### config.mk
export PLATFORM = ihp-sg13g2
export DESIGN_NAME = i2c_byte_engine
export DESIGN_NICKNAME = d
export VERILOG_FILES = /design/src/rtl/i2c_pkg.sv /design/src/rtl/i2c_tick_gen.sv /design/src/rtl/i2c_byte_engine.sv
export SDC_FILE = /design/constraint.sdc
export NUM_CORES = 1
export LEC_CHECK = 0
export BUFFER_PORTS_ARGS = -buffer_cell sg13g2_buf_2
export CORE_MARGIN = 20
export CORE_UTILIZATION = 45
export CTS_BUF_LIST = sg13g2_buf_4 sg13g2_buf_8 sg13g2_buf_16
export DETAILED_ROUTE_END_ITERATION = 10
export GPL_TIMING_DRIVEN = 0
export PLACE_DENSITY = 0.76
export SYNTH_ARGS = -nofsm -noshare
export SYNTH_HDL_FRONTEND = slang
export SYNTH_SLANG_ARGS = --single-unit
### constraint.sdc
create_clock -name i2c_core_clock_i -period 2.86 [get_ports i2c_core_clock_i]
set_clock_uncertainty 0.05 [all_clocks]
set_input_delay 0.143 -clock i2c_core_clock_i [delete_from_list [all_inputs] [get_ports i2c_core_clock_i]]
set_output_delay 0.143 -clock i2c_core_clock_i [all_outputs]
set_load 0.01 [all_outputs]
### src/rtl/i2c_pkg.sv
// rtl/i2c_pkg.sv - command encodings, FSM states and bus constants for the I2C byte engine
package i2c_pkg;

  localparam logic [2:0] CMD_START  = 3'd0;
  localparam logic [2:0] CMD_WRITE  = 3'd1;
  localparam logic [2:0] CMD_READ   = 3'd2;
  localparam logic [2:0] CMD_STOP   = 3'd3;
  localparam logic [2:0] CMD_RSTART = 3'd4;

  // Open-drain: driving 1 means letting the pull-up win.
  localparam logic RELEASE = 1'b1;

  typedef enum logic [3:0] {
    ST_IDLE,
    ST_START,
    ST_WR_BITS,
    ST_RD_BITS,
    ST_WR_ACKSLOT,
    ST_RD_ACKSLOT,
    ST_STOP_A,
    ST_STOP_B,
    ST_RS_A,
    ST_RS_B
  } state_t;

  function automatic logic cmd_is_legal(input logic [2:0] cmd);
    return cmd <= CMD_RSTART;
  endfunction

endpackage

### src/rtl/i2c_tick_gen.sv
// rtl/i2c_tick_gen.sv - drive/sample strobes decoded from the shared SCL phase counter
module i2c_tick_gen #(
  parameter int PRESC_W = 8
) (
  input  logic [PRESC_W-1:0] counter,
  input  logic [PRESC_W-1:0] prescaler,
  output logic               low_tick,
  output logic               high_tick
);

  localparam logic [PRESC_W:0] ONE = (PRESC_W+1)'(1);

  // One extra bit so 2P-1 never wraps; a zero prescaler behaves as one.
  logic [PRESC_W:0] p_eff;
  logic [PRESC_W:0] cnt_ext;

  assign p_eff   = (prescaler == '0) ? ONE : {1'b0, prescaler};
  assign cnt_ext = {1'b0, counter};

  assign low_tick  = (cnt_ext == (p_eff - ONE));
  assign high_tick = (cnt_ext == ((p_eff << 1) - ONE));

endmodule

### src/rtl/i2c_byte_engine.sv
// rtl/i2c_byte_engine.sv - one-command-at-a-time I2C data path: START/WRITE/READ/STOP/RSTART
module i2c_byte_engine
  import i2c_pkg::*;
#(
  parameter int DATA_W  = 8,
  parameter int PRESC_W = 8
) (
  input  logic               i2c_core_clock_i,
  input  logic               reset_bit_i,
  input  logic [PRESC_W-1:0] counter_detect_edge_i,
  input  logic [PRESC_W-1:0] prescaler_i,
  input  logic               cmd_valid_i,
  input  logic [2:0]         cmd_i,
  input  logic [DATA_W-1:0]  tx_data_i,
  input  logic               ack_bit_i,
  input  logic               sda_i,
  output logic               cmd_ready_o,
  output logic               sda_o,
  output logic [DATA_W-1:0]  rx_data_o,
  output logic               rx_valid_o,
  output logic               ack_received_o,
  output logic               done_o,
  output logic               cmd_err_o,
  output logic               busy_o
);

  localparam int               CNT_W    = $clog2(DATA_W + 1);
  localparam logic [CNT_W-1:0] CNT_FULL = CNT_W'(DATA_W);
  localparam logic [CNT_W-1:0] CNT_ONE  = CNT_W'(1);

  state_t             state, state_n;
  logic [CNT_W-1:0]   bit_cnt, bit_cnt_n;
  logic [DATA_W-1:0]  tx_shift, tx_shift_n;
  logic [DATA_W-1:0]  rx_shift, rx_shift_n;
  logic [DATA_W-1:0]  rx_next;
  logic [DATA_W-1:0]  rx_data_n;
  logic               ack_bit_q, ack_bit_n;
  logic               ack_rcv_n;
  logic               sda_n;
  logic               done_n, rx_valid_n, cmd_err_n;
  logic               low_tick, high_tick;

  i2c_tick_gen #(
    .PRESC_W (PRESC_W)
  ) u_tick_gen (
    .counter   (counter_detect_edge_i),
    .prescaler (prescaler_i),
    .low_tick  (low_tick),
    .high_tick (high_tick)
  );

  assign cmd_ready_o = (state == ST_IDLE);
  assign busy_o      = (state != ST_IDLE);
  assign rx_next     = (rx_shift << 1) | DATA_W'(sda_i);

  always_ff @(posedge i2c_core_clock_i or negedge reset_bit_i) begin
    if (!reset_bit_i) begin
      state          <= ST_IDLE;
      bit_cnt        <= CNT_FULL;
      tx_shift       <= '0;
      rx_shift       <= '0;
      ack_bit_q      <= 1'b0;
      sda_o          <= RELEASE;
      rx_data_o      <= '0;
      ack_received_o <= 1'b1;
      done_o         <= 1'b0;
      rx_valid_o     <= 1'b0;
      cmd_err_o      <= 1'b0;
    end else begin
      state          <= state_n;
      bit_cnt        <= bit_cnt_n;
      tx_shift       <= tx_shift_n;
      rx_shift       <= rx_shift_n;
      ack_bit_q      <= ack_bit_n;
      sda_o          <= sda_n;
      rx_data_o      <= rx_data_n;
      ack_received_o <= ack_rcv_n;
      done_o         <= done_n;
      rx_valid_o     <= rx_valid_n;
      cmd_err_o      <= cmd_err_n;
    end
  end

  always_comb begin
    state_n    = state;
    bit_cnt_n  = bit_cnt;
    tx_shift_n = tx_shift;
    rx_shift_n = rx_shift;
    ack_bit_n  = ack_bit_q;
    sda_n      = sda_o;
    rx_data_n  = rx_data_o;
    ack_rcv_n  = ack_received_o;
    done_n     = 1'b0;
    rx_valid_n = 1'b0;
    cmd_err_n  = 1'b0;

    case (state)
      ST_IDLE: begin
        if (cmd_valid_i) begin
          if (!cmd_is_legal(cmd_i)) begin
            cmd_err_n = 1'b1;
          end else begin
            tx_shift_n = tx_data_i;
            ack_bit_n  = ack_bit_i;
            bit_cnt_n  = CNT_FULL;
            case (cmd_i)
              CMD_START: state_n = ST_START;
              CMD_WRITE: state_n = ST_WR_BITS;
              CMD_READ:  state_n = ST_RD_BITS;
              CMD_STOP:  state_n = ST_STOP_A;
              default:   state_n = ST_RS_A;
            endcase
          end
        end
      end

      ST_START: begin
        if (high_tick) begin
          sda_n   = 1'b0;
          done_n  = 1'b1;
          state_n = ST_IDLE;
        end
      end

      // MSB always sits at the top of tx_shift; shifting after each sample walks the word.
      ST_WR_BITS: begin
        if (low_tick) begin
          sda_n = tx_shift[DATA_W-1];
        end else if (high_tick) begin
          tx_shift_n = tx_shift << 1;
          bit_cnt_n  = bit_cnt - CNT_ONE;
          if (bit_cnt == CNT_ONE) begin
            bit_cnt_n = CNT_FULL;
            state_n   = ST_RD_ACKSLOT;
          end
        end
      end

      ST_RD_ACKSLOT: begin
        if (low_tick) begin
          sda_n = RELEASE;
        end else if (high_tick) begin
          ack_rcv_n = sda_i;
          done_n    = 1'b1;
          state_n   = ST_IDLE;
        end
      end

      ST_RD_BITS: begin
        if (low_tick) begin
          sda_n = RELEASE;
        end else if (high_tick) begin
          rx_shift_n = rx_next;
          bit_cnt_n  = bit_cnt - CNT_ONE;
          if (bit_cnt == CNT_ONE) begin
            rx_data_n  = rx_next;
            rx_valid_n = 1'b1;
            bit_cnt_n  = CNT_FULL;
            state_n    = ST_WR_ACKSLOT;
          end
        end
      end

      // The ACK/NACK level is left on the line after done.
      ST_WR_ACKSLOT: begin
        if (low_tick) begin
          sda_n = ack_bit_q;
        end else if (high_tick) begin
          done_n  = 1'b1;
          state_n = ST_IDLE;
        end
      end

      ST_STOP_A: begin
        if (low_tick) begin
          sda_n   = 1'b0;
          state_n = ST_STOP_B;
        end
      end

      ST_STOP_B: begin
        if (high_tick) begin
          sda_n   = RELEASE;
          done_n  = 1'b1;
          state_n = ST_IDLE;
        end
      end

      ST_RS_A: begin
        if (low_tick) begin
          sda_n   = RELEASE;
          state_n = ST_RS_B;
        end
      end

      ST_RS_B: begin
        if (high_tick) begin
          sda_n   = 1'b0;
          done_n  = 1'b1;
          state_n = ST_IDLE;
        end
      end

      default: state_n = ST_IDLE;
    endcase
  end

endmodule

Word-level counts from Yosys, hierarchy flattened
Index checks and enable logic that the tools add are counted.
{ "word_totals": {"reg_bits": 37, "input_bits": 32, "word_cells": 113} }
{ "classes": {"addsub": 3, "magnitude_cmp": 1, "n_eq_ne": 33, "muxes": 43, "n_bitwise": 2, "n_reduce_logical": 20} }
{ "ops": {"columns": ["cell", "count"], "rows": [
  ["two-way mux 4 bit", 17],
  ["two-way mux 8 bit", 5],
  ["!= test 2 bit, second input constant", 14],
  ["case mux 4 bit (7 select lines)", 1],
  ["== test 8 x 9 -> 1 bit", 2],
  ["subtractor 9 x 1 -> 9 bit, second input constant", 2],
  ["== test 4 x 3 -> 1 bit, second input constant", 4],
  ["case mux 4 bit (4 select lines)", 1],
  ["case mux 8 bit (2 select lines)", 1],
  ["two-way mux 1 bit", 15],
  ["AND reduction 11 bit", 1],
  ["AND reduction 5 bit", 2],
  ["AND reduction 3 bit", 3],
  ["== test 4 x 1 -> 1 bit, second input constant", 2],
  ["== test 4 x 2 -> 1 bit, second input constant", 2],
  ["== test 4 bit, second input constant", 2],
  ["zero test 8 bit", 1],
  ["!= test 2 x 1 -> 1 bit, second input constant", 4],
  ["OR 8 x 1 -> 8 bit", 1],
  ["case mux 4 bit (2 select lines)", 1],
  ["AND reduction 7 bit", 1],
  ["== test 3 x 2 -> 1 bit, second input constant", 2],
  ["case mux 1 bit (6 select lines)", 1],
  ["nonzero test 6 bit", 1],
  ["other kinds (12)", 16]
]} }

Longest topological paths before layout
Gate-level depths: netlist of run 1.
{ "depth": {"ltp_word": 7, "mapped_depth": 11, "depth_no_buf": 7} }

Hierarchy
Synthesis of run 1 repeated with hierarchy kept, for this count alone.
{ "unflattened": {"hier_cells": 257, "area_unflattened_um2": 4254.4} }
{ "modules_own_cells": {"columns": ["mod", "n_inst", "cells_per_inst", "area_per_inst_um2", "seq_area_each_um2"], "rows": [
  ["i2c_byte_engine", 1, 177, 3410.9, 1812.6],
  ["i2c_tick_gen", 1, 80, 843.5, 0.0]
]} }

Least setup slack after synthesis of run 1
OpenSTA, ideal clock, no wires.
{ "synth_timing": {"path_type": "input port to flip-flop", "startpoint": "in prescaler_i[4]", "endpoint": "reg rx_shift[0]", "setup_time_ps": 122, "arrival_ps": 1666, "t_required_ps": 2688, "setup_slack_ps": 1023, "cell_stages": 9, "n_path_buf": 2, "cell_sequence": "buf_8 > nor4_2 > buf_8 > nand3_1 > xnor2_1 > a22oi_1 > nand4_1 > nor4_2 > mux2_1"} }
{ "synth_via": {"elab_chain_len": 6} }
{ "synth_lines": {"columns": ["element", "line", "source"], "rows": [
  ["start: declaration", "i2c_byte_engine.sv:11", "input logic [PRESC_W-1:0] prescaler_i,"],
  ["zero test 8 bit", "i2c_tick_gen.sv:17", "assign p_eff = (prescaler == '0) ? ONE : {1'b0, prescaler};"],
  ["two-way mux 8 bit *", "i2c_tick_gen.sv:17", null],
  ["subtractor 9 x 1 -> 9 bit", "i2c_tick_gen.sv:20", "assign low_tick = (cnt_ext == (p_eff - ONE));"],
  ["== test 8 x 9 -> 1 bit", "i2c_tick_gen.sv:20", null],
  ["NOT 1 bit (no line)", null, null],
  ["AND reduction 3 bit (no line) *", null, null],
  ["end signal: assignment", "i2c_byte_engine.sv:73", "rx_shift <= rx_shift_n;"],
  ["end: declaration", "i2c_byte_engine.sv:34", "logic [DATA_W-1:0] rx_shift, rx_shift_n;"]
]} }
Every way passes the cells marked *; elsewhere a longest branch is shown, timed or not.
A chain may end at the register's enable or synchronous reset.

Worst setup path in the final report of run 1
{ "layout_timing": {"startpoint": "in prescaler_i[4]", "endpoint": "reg rx_shift[6]"} }
Same word-level chain as after synthesis.

==> results.py, run 1 <==
metrics = {
    "synth": {
        "synth_warnings": 1,
        "synth_top_cell_area_share_pct": 38.7,
        "post-synth-top-area-cell": "sg13g2_dfrbpq_1",
        "ys_seq_elements": 37,
        "synthesis.instances": 298,
        "synth.yosys.seq_area_share_pct": 38.7,
        "synth_top_cells_by_area": "sg13g2_dfrbpq_1, sg13g2_mux2_1, sg13g2_o21ai_1, sg13g2_a21o_1, sg13g2_a21oi_1",
        "synth-main-ff-cell": "sg13g2_dfrbpq_1",
        "syn_nets": 330,
        "netlist-cell-type-count": 31,
        "avgSynthCellArea_um2": 15.7,
        "mappedNetlistArea_mm2": 0.00468,
    },
    "routing": {
        "via_count": 2376,
        "initialDrtViolationCount": 153,
        "postRouteAntennaNets": 0,
        "totalWireLength_um": 9060,
        "drc": 0,
        "drt-pass1-iter-count": 4,
        "route.detailed.wl_per_inst_um": 24.3,
        "post_drt_via_cell_ratio": 6.39,
    },
    "global_route": {
        "global_route.usage.total_pct": 6.42,
        "grt_pass1_vias": 2468,
        "grt_first_pass_wirelength_um": 14900,
        "grt_antenna_before_repair": 0,
        "largest_net_degree_at_the_start_of_global_routing": 9,
        "grt_overflow": 0,
    },
    "die": {
        "dieArea_mm2": 0.0202,
        "chipHeight_um": 142,
        "nWellTaps": 0,
        "floorplan.initialDensity_pct": 46.8,
        "ports": 47,
        "die-width_um": 142,
        "placement_rows": 26,
        "core-area_mm2": 0.0100,
    },
    "timing": {
        "transition_time_at_the_pin_with_the_least_slew_margin_ps": 444,
        "hold_viol_final": 0,
        "timing.final.setup_violations": 0,
        "final.setup.tns_ps": 0,
        "final_min_period_over_clock_period_pct": 78.2,
        "number_of_max_fanout_violations_in_the_final_report": 0,
        "fmaxAchievable_ghz": 0.447,
        "grt_setup_unrepaired": "no",
        "timing.slew.headroom_pct": 82.3,
        "final_period_minus_worst_setup_slack_ps": 2240,
        "timing_max_transition_violations_final": 0,
        "fin_hold_ws_ps": 40.5,
    },
    "run_status": {
        "outcome": "finished clean",
    },
    "finish": {
        "finished_layout_cells": 372,
        "layout_commonest_cell": "sg13g2_buf_2",
        "final_cell_mix": "sg13g2_buf_2, sg13g2_mux2_1, sg13g2_dfrbpq_1",
        "layout-area-overhead-vs-synth_pct": 14.4,
        "layout.nets": 403,
        "layout-drive-gt1-share_pct": 16.7,
        "antenna_cells": 0,
    },
    "setup_path": {
        "worst_setup_path_start_kind": "input port",
        "r2r_start": "state[3]",
        "cp_data_arrival_time_ps": 2290,
        "critical_path.endpoint": "rx_shift[6]",
        "worst_setup_path_end_kind": "register",
        "r2r_slack_ps": 970,
        "critPathRequiredTime_ps": 2910,
        "cp_max_fo": 8,
        "path_class": "in -> reg",
        "rr_endpoint": "state[0]",
        "reg2regPathDepth": 11,
        "critical_path.startpoint": "prescaler_i[4]",
    },
    "power": {
        "power_leakage_nw": 312,
        "peakVddDrop_uv": 3730,
        "p_per_area_mw_per_mm2": 302,
    },
    "placed_design": {
        "routabilityCongestion": 0.500,
        "hpwlAfterDp_um": 7230,
        "cells_after_dpl": 360,
        "port_buffers": 43,
    },
    "clocking": {
        "cts_resized": 0,
        "cts_num_sinks": 37,
        "htree_levels": 3,
        "number_of_cts_inserted_buffers": 9,
        "cts_hold_buf": 0,
        "tritoncts": "done",
        "cts.reportedPaths.clkPinSlew_ps": 40,
        "clock_tree.root_cell": "sg13g2_buf_4",
        "ctsLongestPathBuffers": 2,
        "post_cts.repair.setup_buffers": 0,
        "clkLatencyLatePin_ps": 220,
    },
    "job": {
        "cap_violations": 0,
    },
    "hold_path": {
        "min-delay-path-class": "in -> reg",
    },
}
==> report_power, final <==
group	switching, W	total, W	internal (W)
Clock	0.000120	0.000238	0.000118
Sequential	0.0000345	0.000874	0.000839
Combinational	0.000269	0.000506	0.000237
==> worst min-delay path by stage <==
stage                         endpoint   startpoint  depth (start not counted)  slack (ps)
after global placement    rx_data_o[7]  rx_shift[6]                          1         260
after CTS                    cmd_err_o  cmd_valid_i                          3          40
after floorplan              cmd_err_o     cmd_i[2]                          2         180
after global routing         cmd_err_o  cmd_valid_i                          3          40
final                        cmd_err_o  cmd_valid_i                          3          40
after detailed placement  rx_data_o[7]  rx_shift[6]                          1         260
==> cell families after synthesis <==
family                    share of synthesized area [%]
xor gates and xnor gates                           1.55
AOI/OAI and AO/OA                                  13.5
and+or+nand+nor                                    26.0
muxes                                              14.3
DFF                                                38.7
buffers and inverters                              5.89
==> synthesized netlist by cell type, drive strengths merged, types with 6 or more instances <==
master   n
a21oi   16
nor2    20
nor3    11
nand3b   7
a22oi    6
nand2   20
nor2b    6
or2      7
nand4   10
buf     18
a21o    12
mux2    37
nand3    9
a221oi   8
nand2b   6
and4     6
nor4    10
o21ai   17
dfrbpq  37
inv     17
==> layout make-up <==
cell class / count / area, µm²
fill: 583 / 4640
multi-input combinational: 226 / 2590
sequential: 37 / 1810
timing repair buffer: 62 / 528
buffer: 18 / 183
clock buffer: 9 / 131
inverter: 17 / 92.5
clock inverter: 3 / 16.3
==> sequential cells by signal (all words and copies together) (netlist names) <==
| register | flops |
|---|---|
| state | 4 |
| rx_valid_o | 1 |
| bit_cnt | 4 |
| tx_shift | 8 |
| cmd_err_o | 1 |
| sda_o | 1 |
| rx_shift | 7 |
| ack_bit_q | 1 |
| ack_received_o | 1 |
| rx_data_o | 8 |
| done_o | 1 |
==> critical path: stages <==
cell	delay, ps
sg13g2_buf_8	60
sg13g2_buf_1	140
sg13g2_nor4_2	240
sg13g2_buf_8	130
sg13g2_buf_1	150
sg13g2_nand3_1	160
sg13g2_xnor2_1	150
sg13g2_a22oi_1	180
sg13g2_nand4_1	270
sg13g2_nor4_2	420
sg13g2_mux2_1	240
==> metrics by stage <==
step	power, W	area, µm²	setup slack [ps]	utilization (%)
finish	0.00162	5360	623	53.6
CTS	0.00162	5360	638	53.6
detailed placement	0.00139	5210	401	52.1
floorplan	0.00124	4680	1020	-
global placement	0.00135	5070	760	50.7
global route	0.00170	5360	462	53.6
==> layer usage <==
layer | share of wire (%) | up-vias | routed length, µm | GRT usage (%)
Metal5 | 0 | - | 0 | 0
Metal4 | 3.6 | 0 | 330 | 0.0705
Metal3 | 47 | 61 | 4220 | 10.5
Metal2 | 50 | 1057 | 4510 | 15.8
Metal1 | - | 1258 | - | -
Note: power is estimated with default switching activity, not from simulation.
==> run 2: changes to the inputs <==
Settings changed: ABC_AREA set to 1, PLACE_DENSITY 0.76 to 0.77.
Clock period 2.86 ns to 2.14 ns, I/O delays scaled along.
==> results.py, run 2 <==
metrics = {
    "die": {
        "nWellTaps": 0,
        "die-width_um": 135,
        "chipHeight_um": 135,
        "floorplan.initialDensity_pct": 47.5,
        "core-area_mm2": 0.00862,
        "placement_rows": 24,
        "ports": 47,
        "dieArea_mm2": 0.0183,
    },
    "finish": {
        "layout.nets": 420,
        "layout_commonest_cell": "sg13g2_nand2_1",
        "layout-drive-gt1-share_pct": 18.3,
        "multi_input_area_mm2": 0.00197,
        "filler_cell_count": 530,
        "final_cell_mix": "sg13g2_nand2_1, sg13g2_inv_1, sg13g2_buf_2",
        "reg.largest.list": "rx_data_o: 8 flops, tx_shift: 8 flops, rx_shift: 7 flops",
        "layout-area-overhead-vs-synth_pct": 17.8,
        "antenna_cells": 0,
        "ff_latch_area_mm2": 0.00181,
    },
    "timing": {
        "fmaxAchievable_ghz": 0.525,
        "final_min_period_over_clock_period_pct": 89.0,
        "fin_hold_ws_ps": 19.5,
        "final_period_minus_worst_setup_slack_ps": 1900,
        "grt_setup_unrepaired": "no",
        "timing_max_transition_violations_final": 0,
        "transition_time_at_the_pin_with_the_least_slew_margin_ps": 321,
        "number_of_max_fanout_violations_in_the_final_report": 0,
        "timing.slew.headroom_pct": 87.2,
        "hold_viol_final": 0,
        "worst_slack_ps": 236,
        "timing.final.setup_violations": 0,
    },
    "clocking": {
        "htree_levels": 3,
        "tritoncts": "done",
        "number_of_cts_inserted_buffers": 9,
        "cts.reportedPaths.clkPinSlew_ps": 40,
        "clock_tree.root_cell": "sg13g2_buf_4",
        "clkLatencyLatePin_ps": 220,
        "cts_resized": 0,
        "ctsLongestPathBuffers": 2,
        "cts_num_sinks": 37,
    },
    "setup_path": {
        "worst_setup_path_end_kind": "register",
        "cp_slowest_cell": "sg13g2_buf_1",
        "rr_endpoint": "tx_shift[6]",
        "r2r_start": "state[2]",
        "cp_slowest_stage_delay_ps": 160,
        "path_class": "in -> reg",
        "critical-path-top-delay-family": "simple AND/OR/NAND/NOR gates",
        "r2r_slack_ps": 340,
        "reg2regPathDepth": 12,
        "cpMostUsedCell": "sg13g2_nand2_1",
        "critPathRequiredTime_ps": 2170,
        "cp_max_fo": 8,
        "cp_data_arrival_time_ps": 1940,
        "worst_setup_path_start_kind": "input port",
        "timing.critical_path.buf_inv": 4,
        "crit_path_cell_trace": "buf_2, nor2_2, nand2_1, nor2_2, nor3_2, buf_8, nor2_1, nor2_1, nor3_1, nand2_1, nor3_2, nand2_2, nand2_1, nand2b_2, nor2_2, buf_8, buf_1, nand2_1, o21ai_1",
    },
    "routing": {
        "via_count": 2132,
        "drt-pass1-iter-count": 4,
        "route.detailed.wl_per_inst_um": 20.1,
        "postRouteAntennaNets": 0,
        "initialDrtViolationCount": 90,
        "totalWireLength_um": 7830,
        "post_drt_via_cell_ratio": 5.48,
        "drc": 0,
    },
    "synth": {
        "ys_seq_elements": 37,
        "post-synth-top-area-cell": "sg13g2_dfrbpq_1",
        "netlist-cell-type-count": 26,
        "synthesis.instances": 313,
        "synth.most_common_cell": "sg13g2_nand2_1",
        "synth-main-ff-cell": "sg13g2_dfrbpq_1",
        "synth.yosys.seq_area_share_pct": 44.3,
        "avgSynthCellArea_um2": 13.1,
        "synth_top_cells_by_area": "sg13g2_dfrbpq_1, sg13g2_nand2_1, sg13g2_o21ai_1, sg13g2_nor2_1, sg13g2_nand3_1",
        "synth_warnings": 1,
        "synth.top_cells.by_count": "sg13g2_nand2_1, sg13g2_inv_1, sg13g2_dfrbpq_1, sg13g2_nor2_1, sg13g2_o21ai_1",
        "synth_top_cell_area_share_pct": 44.3,
        "mappedNetlistArea_mm2": 0.00409,
        "syn_nets": 345,
    },
    "global_route": {
        "grt_pass1_vias": 2219,
        "grt_first_pass_wirelength_um": 12700,
        "largest_net_degree_at_the_start_of_global_routing": 9,
        "grt_overflow": 0,
        "global_route.usage.total_pct": 6.24,
        "grt_antenna_before_repair": 0,
    },
    "hold_path": {
        "min-delay-path-class": "in -> reg",
        "hold_path_depth": 3,
        "worst_hold_startpoint": "tx_data_i[0]",
        "timing.hold.worst_endpoint": "tx_shift[0]",
    },
    "power": {
        "power_leakage_nw": 253,
        "p_per_area_mw_per_mm2": 455,
        "peakVddDrop_uv": 8200,
    },
    "placed_design": {
        "place_ws_ps": -54.8,
        "routabilityCongestion": 0.490,
        "hpwlAfterDp_um": 6280,
        "port_buffers": 46,
    },
    "job": {
        "cap_violations": 0,
    },
    "run_status": {
        "outcome": "finished clean",
    },
}
run 2: cell type report:
cell class / count / area share [%]
Multi-Input combinational cell: 226 / 40.9
Buffer: 4 / 1.13
Sequential cell: 37 / 37.6
Clock inverter: 3 / 0.339
Inverter: 46 / 5.19
Clock buffer: 9 / 2.71
Timing Repair Buffer: 64 / 12.1
run 2: how the worst max path moves through the flow:
| stage | start | end | cells after the start |
|---|---|---|---|
| floorplan | prescaler_i[2] | tx_shift[4] | 17 |
| global placement | prescaler_i[2] | tx_shift[5] | 18 |
| detailed placement | prescaler_i[2] | tx_shift[5] | 19 |
| CTS | prescaler_i[2] | tx_shift[5] | 17 |
| global route | prescaler_i[2] | tx_shift[5] | 19 |
| finish | prescaler_i[2] | tx_shift[5] | 19 |
run 2: power by group:
| part | switching (W) | internal [W] | total [W] |
|---|---|---|---|
| Clock | 0.000152 | 0.000158 | 0.000311 |
| Combinational | 0.000411 | 0.000274 | 0.000685 |
| Sequential | 0.0000577 | 0.00114 | 0.00120 |
| Total | 0.000621 | 0.00157 | 0.00219 |
run 2: kinds of logic after synthesis:
family / after synthesis / share of synthesized area [%]
buffers and inverters: 50 / 7.45
AND/OR/NAND/NOR: 172 / 34.6
AO/OA/AOI/OAI: 44 / 9.93
flip-flops: 37 / 44.3
XOR/XNOR: 8 / 2.84
multiplexers: 2 / 0.887
run 2: through the flow:
step	util, %	cell area [µm²]	total power, W	cells	setup TNS, ps
final	55.9	4820	0.00219	389	0
after global routing	55.9	4820	0.00232	389	0
after CTS	55.2	4760	0.00219	383	0
after detailed placement	53.1	4580	0.00187	369	-108
after global placement	52.3	4510	0.00184	359	0
after floorplan	-	4090	0.00168	313	0
run 2: layer usage:
| metal | vias up | wire (µm) | global-route usage, % |
|---|---|---|---|
| Metal1 | 1191 | - | - |
| Metal5 | - | 0 | 0 |
| Metal2 | 912 | 4350 | 16.7 |
| Metal4 | 0 | 194 | 0 |
| Metal3 | 29 | 3280 | 9.24 |
run 2: timing repair:
| item | in CTS | in global routing |
|---|---|---|
| setup endpoints to repair | 0 | 11 |
| hold buffers | 2 | 0 |
| hold endpoints to repair | 2 | 0 |
| setup buffers | 0 | 6 |
run 2: worst min-delay path, cell delays in order:
cell            delay (ps)
sg13g2_buf_2            60
sg13g2_nand2_1          40
sg13g2_a21oi_1          50
==> run 3: changes to the inputs <==
Settings changed: BUFFER_PORTS_ARGS -buffer_cell sg13g2_buf_2 to not set, DONT_BUFFER_PORTS set to 1, PLACE_DENSITY 0.77 to not set.
==> results.py, run 3 (same netlist as run 2, synthesis figures left out) <==
metrics = {
    "timing": {
        "timing_max_transition_violations_final": 0,
        "final_min_period_over_clock_period_pct": 88.8,
        "fmaxAchievable_ghz": 0.526,
        "number_of_max_fanout_violations_in_the_final_report": 0,
        "grt_setup_unrepaired": "no",
        "final.setup.tns_ps": 0,
        "timing.final.setup_violations": 0,
        "hold_viol_final": 0,
        "worst_slack_ps": 240,
        "transition_time_at_the_pin_with_the_least_slew_margin_ps": 338,
        "fin_hold_ws_ps": 25.9,
        "final_period_minus_worst_setup_slack_ps": 1900,
        "timing.slew.headroom_pct": 86.5,
    },
    "routing": {
        "totalWireLength_um": 7400,
        "drt-pass1-iter-count": 4,
        "via_count": 1989,
        "post_drt_via_cell_ratio": 5.80,
        "metal4_wirelength_um": 149,
        "route.detailed.wl_per_inst_um": 21.6,
        "initialDrtViolationCount": 85,
        "postRouteAntennaNets": 0,
        "drc": 0,
        "metal2_length_um": 3900,
        "wl_metal3_um": 3360,
    },
    "placed_design": {
        "routabilityCongestion": 0.499,
        "hpwlAfterDp_um": 5740,
        "place_ws_ps": 34.1,
        "port_buffers": 0,
    },
    "setup_path": {
        "path_class": "reg -> reg",
        "critPathRequiredTime_ps": 2180,
        "cp_max_fo": 8,
        "timing.critical_path.buf_inv": 5,
        "crit_path_cell_trace": "nor2_1, inv_1, nor2_1, inv_1, nor2_1, inv_1, nor2_1, nand2b_2, nor2_2, buf_8, buf_1, o21ai_1",
        "cp_slowest_stage_delay_ps": 260,
        "worst_setup_path_end_kind": "register",
        "cp_slowest_cell": "sg13g2_nor2_1",
        "cpMostUsedCell": "sg13g2_nor2_1",
        "r2r_slack_ps": 240,
        "cp_data_arrival_time_ps": 1940,
        "critical-path-top-delay-family": "simple AND/OR/NAND/NOR gates",
        "worst_setup_path_start_kind": "register",
    },
    "power": {
        "power_leakage_nw": 275,
        "peakVddDrop_uv": 5140,
        "p_per_area_mw_per_mm2": 485,
        "post-layout-total-power_w": 0.00215,
    },
    "finish": {
        "layout.nets": 374,
        "layout-drive-gt1-share_pct": 7.00,
        "layout-area-overhead-vs-synth_pct": 8.56,
        "antenna_cells": 0,
        "layout_commonest_cell": "sg13g2_nand2_1",
        "final_cell_mix": "sg13g2_nand2_1, sg13g2_inv_1, sg13g2_dfrbpq_1",
        "reg.largest.list": "rx_data_o: 8 flops, tx_shift: 8 flops, rx_shift: 7 flops",
    },
    "die": {
        "die-width_um": 135,
        "placement_rows": 24,
        "dieArea_mm2": 0.0183,
        "nWellTaps": 0,
        "ports": 47,
        "floorplan.initialDensity_pct": 47.5,
        "core-area_mm2": 0.00862,
        "chipHeight_um": 135,
    },
    "clocking": {
        "number_of_cts_inserted_buffers": 9,
        "cts_num_sinks": 37,
        "cts.reportedPaths.clkPinSlew_ps": 40,
        "tritoncts": "done",
        "ctsLongestPathBuffers": 2,
        "cts_resized": 0,
        "htree_levels": 3,
        "clock_tree.root_cell": "sg13g2_buf_4",
        "clkLatencyLatePin_ps": 220,
        "post_cts.repair.setup_buffers": 0,
    },
    "run_status": {
        "outcome": "finished clean",
    },
    "job": {
        "cap_violations": 0,
    },
    "global_route": {
        "largest_net_degree_at_the_start_of_global_routing": 38,
        "global_route.usage.total_pct": 5.72,
        "grt_pass1_vias": 1954,
        "grt_antenna_before_repair": 0,
        "grt_first_pass_wirelength_um": 11500,
        "grt_overflow": 0,
    },
    "hold_path": {
        "min-delay-path-class": "in -> reg",
    },
}
==> run 3: final cells by class <==
type	instances	area, µm²
multi-input cells	226	1970
repair buffers	18	203
flip-flops and latches	37	1810
clock inverters	3	16.3
inverters	46	250
plain buffers	4	54.4
clock buffers	9	131
fillers	529	4180
==> run 3: where the power goes <==
part,internal (W),switching (W)
Combinational,0.000239,0.000398
Clock,0.000158,0.000162
Sequential,0.00114,0.0000561
==> run 3: layer usage <==
layer	share of wire (%)	up-vias	global-route usage (%)
Metal1	-	1093	-
Metal2	53	873	14.5
Metal3	45	23	9.04
Metal4	2.0	0	0
Metal5	0	-	0
==> run 3: per-stage QoR <==
step | instances | instance area, µm² | util, %
floorplan | 313 | 4090 | -
global placement | 313 | 4090 | 47.5
detailed placement | 317 | 4120 | 47.8
CTS | 336 | 4380 | 50.8
global route | 343 | 4440 | 51.5
finish | 343 | 4440 | 51.5
==> run 3: repair_timing <==
item / 4_1_cts / 5_1_grt
hold buffers: 7 / 1
endpoints found under the setup margin: 0 / 0
hold endpoints to repair: 44 / 1
==> run 3: worst paths after layout <==
path                         startpoint     endpoint  depth (start not counted)
max                            state[2]  tx_shift[3]                         12
min                        tx_data_i[2]  tx_shift[2]                          4
max reg2reg                    state[2]  tx_shift[3]                         12
min reg2reg                 rx_shift[1]  rx_shift[2]                          2
max in group asynchronous   reset_bit_i  tx_shift[3]                          3
min in group asynchronous   reset_bit_i  tx_shift[5]                          3
==> run 3: worst min-delay path, stage by stage <==
cell and delay (ps):
sg13g2_nor2_1 50, sg13g2_a21oi_1 40, sg13g2_nand2_1 40, sg13g2_o21ai_1 40
